$ cat src/rtl/dmem_arbiter.sv
// dmem_arbiter: shares the data memory between the core MEM stage and a DMA/debug port.
// The core has priority. A starvation counter forces a one-cycle DMA slot.
module dmem_arbiter #(
    parameter int DMEM_ADDR_WIDTH = 12,
    parameter int DMEM_WORD_WIDTH = 16,
    parameter int STARVE_LIMIT    = 4,
    parameter int CNT_WIDTH       = 4
) (
    input  logic                       clock,
    input  logic                       reset,
    input  logic                       in_core_access,
    input  logic [DMEM_ADDR_WIDTH-1:0] in_core_rd_addr,
    input  logic [DMEM_ADDR_WIDTH-1:0] in_core_wr_addr,
    input  logic [DMEM_WORD_WIDTH-1:0] in_core_wr_word,
    input  logic                       in_core_write_en,
    output logic                       out_core_stall,
    output logic [DMEM_WORD_WIDTH-1:0] out_core_rd_word,
    input  logic                       in_dma_req,
    input  logic                       in_dma_write,
    input  logic [DMEM_ADDR_WIDTH-1:0] in_dma_addr,
    input  logic [DMEM_WORD_WIDTH-1:0] in_dma_wr_word,
    output logic                       out_dma_gnt,
    output logic                       out_dma_rd_valid,
    output logic [DMEM_WORD_WIDTH-1:0] out_dma_rd_word,
    output logic [DMEM_ADDR_WIDTH-1:0] out_mem_rd_addr,
    output logic [DMEM_ADDR_WIDTH-1:0] out_mem_wr_addr,
    output logic [DMEM_WORD_WIDTH-1:0] out_mem_wr_word,
    output logic                       out_mem_write_en,
    input  logic [DMEM_WORD_WIDTH-1:0] in_mem_rd_word
);
    localparam logic [CNT_WIDTH-1:0] LIMIT = CNT_WIDTH'(STARVE_LIMIT);

    logic [CNT_WIDTH-1:0] starve_cnt;
    logic [CNT_WIDTH-1:0] cnt_next;
    logic                 force_slot;
    logic                 rd_pending;
    logic                 dma_gnt;

    // grant/stall decision and memory port mux, all zero-latency
    always_comb begin
        dma_gnt          = in_dma_req & (~in_core_access | force_slot);
        out_dma_gnt      = dma_gnt;
        out_core_stall   = in_core_access & in_dma_req & force_slot;
        out_mem_rd_addr  = dma_gnt ? in_dma_addr : in_core_rd_addr;
        out_mem_wr_addr  = dma_gnt ? in_dma_addr : in_core_wr_addr;
        out_mem_wr_word  = dma_gnt ? in_dma_wr_word : in_core_wr_word;
        out_mem_write_en = dma_gnt ? in_dma_write : (in_core_access & in_core_write_en);
        out_core_rd_word = in_mem_rd_word;
        out_dma_rd_word  = in_mem_rd_word;
        out_dma_rd_valid = rd_pending;
    end

    // saturating count of consecutive denied DMA cycles; any grant or idle cycle clears it
    always_comb begin
        cnt_next = (in_dma_req & ~dma_gnt) ? ((starve_cnt == LIMIT) ? starve_cnt : starve_cnt + 1'b1) : '0;
    end

    // force is raised on the same edge the counter reaches the limit, so the slot opens next cycle
    always_ff @(posedge clock or negedge reset) begin
        if (!reset) begin
            starve_cnt <= '0;
            force_slot <= 1'b0;
            rd_pending <= 1'b0;
        end else begin
            starve_cnt <= cnt_next;
            force_slot <= (cnt_next == LIMIT);
            rd_pending <= dma_gnt & ~in_dma_write;
        end
    end
endmodule

$ cat config.mk
export PLATFORM = asap7
export DESIGN_NAME = dmem_arbiter
export DESIGN_NICKNAME = d
export VERILOG_FILES = /design/src/rtl/dmem_arbiter.sv
export SDC_FILE = /design/constraint.sdc
export NUM_CORES = 1
export LEC_CHECK = 0
export ABC_AREA = 0
export ABC_CLOCK_PERIOD_IN_PS = 120
export BUFFER_PORTS_ARGS = -buffer_cell BUFx2_ASAP7_75t_R
export CAP_MARGIN = 40
export CORE_UTILIZATION = 30
export CORNER = BC
export CTS_CLUSTER_DIAMETER = 20
export DETAILED_ROUTE_END_ITERATION = 10
export MAX_ROUTING_LAYER = M5
export PLACE_DENSITY_LB_ADDON = 0.1
export RECOVER_POWER = 25
export SLEW_MARGIN = 20
export SYNTH_ARGS = -nofsm -noshare
export SYNTH_HDL_FRONTEND = slang
export SYNTH_SLANG_ARGS = --single-unit
$ cat constraint.sdc
# times in ps, capacitances in fF
create_clock -name clock -period 120 [get_ports clock]
set_input_delay 6 -clock clock [delete_from_list [all_inputs] [get_ports clock]]
set_output_delay 6 -clock clock [all_outputs]
set_load 5 [all_outputs]
After elaboration in Yosys (flattened, before gate mapping)

Cells that the tools add are included.

$add $sub $neg: 1
Eq/ne operators: 2
Multiplexer cells: 6
Bitwise gates (word level): 10

Operators with widths:

| operator              | count |
|---|---|
| $mux W12              | 2 |
| $mux W16              | 1 |
| $eq A4 B3 Y1 const B  | 2 |
| $mux W4               | 2 |
| $and A1 B1 Y1         | 6 |
| $add A4 B1 Y4 const B | 1 |
| $not A1 Y1            | 3 |
| $mux W1               | 1 |
| $or A1 B1 Y1          | 1 |

Register bits: 6
Bits of input ports: 90
Output and inout port bits: 76

Logic depth before layout (Yosys ltp)

Depth after elaboration: 7
Gate-level depth with buffers: 5

Least setup slack after synthesis

OpenSTA, ideal clock, no wires.

Kind: flip-flop to output port
Start point: reg force_slot
End point: out out_mem_wr_word[10]
Arrival time: 132.9 ps
Required time: 114.0 ps
Setup slack: -18.9 ps
Cell stages (with the launch flop): 6
Cell sequence: DFFASRHQNx1 > INVx4 > BUFx12f > BUFx12f > OA211x2 > AO21x2

Longest elaborated chain between the ends: 3

RTL lines:

| what                   | line | RTL |
|---|---|---|
| start, declared        | 35   | `logic force_slot;` |
| start signal, assigned | 66   | `force_slot <= (cnt_next == LIMIT);` |
| $or A1 B1 Y1           | 41   | `dma_gnt = in_dma_req & (~in_core_access \| force_slot);` |
| $and A1 B1 Y1          | 41   |  |
| $mux W16               | 46   | `out_mem_wr_word = dma_gnt ? in_dma_wr_word : in_core_wr_word;` |
| end, declared          | 27   | `output logic [DMEM_WORD_WIDTH-1:0] out_mem_wr_word,` |

Every way passes these cells.

Final worst setup path

Start point: reg force_slot
End point: out out_mem_write_en

Longest elaborated chain between the ends: 3

RTL lines:

| what          | line | RTL |
|---|---|---|
| $or A1 B1 Y1  | 41   |  |
| $and A1 B1 Y1 | 41   |  |
| $mux W1       | 47   | `out_mem_write_en = dma_gnt ? in_dma_write : (in_core_access & in_core_write_en);` |
| end, declared | 28   | `output logic out_mem_write_en,` |

Every way passes these cells.

==> impl_metrics.json <==
{
  "p_seq_share_pct": 10.2,
  "detailed_place.area_sq_um": 23.0,
  "critical_path.max_stage_delay_ps": 41,
  "timing.max_slew.rel_slack_pct": 85.4,
  "drive_gt1_share_pct": 89.3,
  "status": "complete, but fails checks",
  "p_comb_share_pct": 77.1,
  "cp_required_ps": 114,
  "switching_power_uw": 184,
  "post-route-drc-count": 0,
  "gr-usage-all-layers_pct": 9.92,
  "final_period_util_pct": 142,
  "floorplan.io_pins": 166,
  "syn_avg_cell_area_sq_um": 0.105,
  "core_region_area_sq_um": 49.7,
  "crit_path_max_fanout": 11,
  "totalWireLength_um": 538,
  "launch_point_of_the_critical_path": "force_slot$_DFF_PN0_",
  "drt_first_pass_iters": 3,
  "finalCriticalPeriod_ps": 170,
  "internal_pwr_total_uw": 289,
  "timing.critical_path.to_type": "output port",
  "layout_commonest_cell": "BUFx2",
  "critical_path.reg2reg.startpoint": "force_slot$_DFF_PN0_",
  "seq_area_frac_synth_pct": 15.0,
  "synth_compound_gate_area_share_pct": 51.1,
  "post_synthesis_share_of_cell_area_spent_on_and_or_nand_and_nor_gates_pct": 5.19,
  "flow.area_growth_from_synthesis_pct": 80.5,
  "hold_class": "in2async",
  "vias_per_cell": 6.14,
  "clock-root-buffer": "BUFx2",
  "final-max-slew-violation-count": 0,
  "power.static_leakage_nw": 18.3,
  "hold_violations": 0,
  "clkSinkCount": 6,
  "synthesized_flop_and_latch_total": 6,
  "timing.reg2reg.setup_slack_ps": -17,
  "std_cell_rows": 26,
  "synth-warning-count": 1,
  "weighted_congestion_at_the_end_of_routability_driven_global_placement": 0.573,
  "synthesized_area_fraction_occupied_by_adder_cells_pct": 0,
  "htree_levels": 1,
  "kind_of_start_point_of_the_critical_path": "register",
  "dr_wl_cell_um": 1.82,
  "synth.lib_cells_used.distinct": 21,
  "fin_ws_ps": -50.5,
  "total_power_uw": 473,
  "r2r_end": "out_dma_rd_valid$_DFF_PN0_",
  "synth_comb_area_leader": "compound AO/OA/AOI/OAI gates",
  "num_antenna_cells": 0,
  "gr-usage-m2_pct": 13.2,
  "setup_failing_eps_final": 49,
  "grt_setup_unrepaired": "yes",
  "portBuffers": 117,
  "vdd.ir_drop.worst_mv": 2.36,
  "part_of_the_power_in_the_clock_network_pct": 12.7,
  "globalRoutem4Util_pct": 3.85,
  "grtUsagem3_pct": 14.0,
  "fmax_ghz": 5.87,
  "die_span_x_um": 9.11,
  "switch_share_pct": 38.8,
  "grt.busiest_layer": "M3",
  "worst_path_most_repeated_cell": "BUFx6f",
  "failed_checks": "negative setup slack",
  "final_net_count": 335,
  "layout.filler_cells": 271,
  "skew_ps": 1.02,
  "clk-insertion-delay-late_ps": 26,
  "rr_worst_depth": 5,
  "grt_pass1_wl_um": 808,
  "floorplan.initialDensity_pct": 30.6,
  "p_per_area_nw_per_um2": 17300,
  "top_library_cells_by_usage_in_the_layout_fill_and_taps_aside": "BUFx2 (82), BUFx6f (49), AO21x2 (42)",
  "die_height_um": 9.11,
  "ant_nets": 0,
  "worst_pin_slew_ps": 46.6,
  "first_iter_violations": 53,
  "mappedNetlistArea_sq_um": 15.2,
  "timing_worst_setup_path_type": "reg2out",
  "route.vias.total": 1812,
  "maximum_number_of_pins_on_one_net_before_global_route_repair": 29,
  "dp.final_hpwl_um": 425,
  "die_area_sq_um": 83.0,
  "tritoncts": "built",
  "first_global_vias": 1782,
  "clk_pin_slew_ps": 9,
  "critical_path_cell_by_cell": "BUFx6f -> AO21x2 -> BUFx6f -> INVx3 -> AO21x2 -> BUFx6f",
  "critPathArrivalTime_ps": 164,
  "grt.overflow.total": 0,
  "cts_made_buffers": 3,
  "syn_inst": 145,
  "worst_path_max_delay_cell": "DFFASRHQNx1",
  "cts_max_path_buffers": 2,
  "layout_utilization_pct": 55.2,
  "max_cap_viol_count": 0,
  "synth_xor_xnor_area_share_pct": 1.06,
  "non_filler_cell_area_final_sq_um": 27.4
}
-- power groups by stage --
stage	combinational [mW]	sequential [mW]	clock (mW)
5_1_grt	0.376	0.0485	0.0628
4_1_cts	0.364	0.0483	0.0596
6_report	0.365	0.0483	0.0599
2_1_floorplan	0.236	0.0489	0
3_3_place_gp	0.286	0.0493	0
3_5_place_dp	0.286	0.0492	0
-- cell usage after synthesis --
cell / count / area, sq um
NOR2x1: 1 / 0.0875
INVx4: 1 / 0.0875
NAND2x1: 1 / 0.0875
OR3x1: 1 / 0.0875
INVx2: 1 / 0.0583
INVx1: 5 / 0.219
XOR2x2: 1 / 0.160
AND2x2: 1 / 0.0875
AND3x1: 5 / 0.437
BUFx3: 6 / 0.525
BUFx4f: 1 / 0.117
BUFx2: 35 / 2.55
BUFx12f: 2 / 0.525
AO21x2: 10 / 1.02
AO21x1: 33 / 2.89
OAI21x1: 1 / 0.117
AOI21x1: 1 / 0.117
OA211x2: 31 / 3.62
DFFASRHQNx1: 6 / 2.27
TIEHIx1: 1 / 0.0437
INVx3: 1 / 0.0729
-- through the flow --
step | worst slack [ps] | TNS [ps] | instances | hold WS (ps)
floorplan | -18.8 | -581 | 150 | -10.9
global placement | -30.7 | -1188 | 281 | 10.6
detailed placement | -32.3 | -1257 | 281 | 10.4
CTS | -49.6 | -2068 | 294 | 9.21
global route | -54.9 | -2308 | 295 | 8.70
finish | -50.5 | -2097 | 295 | 8.77
-- sequential cells by signal, summed over array words and instances, names as in the netlist --
signal	cells
force_slot	1
out_dma_rd_valid	1
starve_cnt	4
-- cell families after synthesis --
family | after synthesis
AO/OA/AOI/OAI | 76
XOR/XNOR | 1
other | 1
flip-flops | 6
AND/OR/NAND/NOR | 9
buffers and inverters | 52
-- final cells by class --
cell class                 instances  area (sq um)  area share (%)
clock buffer                       3         0.219           0.798
inverter                           8         0.452            1.65
multi-input combinational         86          9.20            33.6
sequential                         6          2.27            8.30
tap                               52          1.52            5.53
tie                                6         0.262           0.958
timing repair buffer             132          13.3            48.4
timing repair inverter             2         0.219           0.798
-- per-layer routing --
| metal | wire length, um | share of wire, % |
|---|---|---|
| M6 | 0 | 0 |
| M5 | 91 | 17 |
| M4 | 76 | 14 |
| M3 | 222 | 41 |
| M2 | 147 | 27 |
| M7 | 0 | 0 |
-- worst max-delay path by stage --
stage / to / cells past startpoint
after floorplan: out_mem_wr_word[10] / 5
after global placement: out_mem_rd_addr[8] / 4
after detailed placement: out_mem_rd_addr[8] / 4
after CTS: out_mem_wr_addr[1] / 5
after global routing: out_mem_write_en / 6
final: out_mem_write_en / 6
-- timing repair --
item	4_1_cts	5_1_grt
cloned	1	1
gates resized for setup	133	3
hold buffers	5	0
setup buffers	4	0
endpoints found under the hold margin	7	0
endpoints found under the setup margin	48	49
-- critical path, delay by kind of cell, from the launching register on --
family / cells / cell delay, ps
buffers and inverters: 4 / 55
flip-flops: 1 / 41
AO/OA/AOI/OAI: 2 / 37
Note: power is estimated with default switching activity, not from simulation.
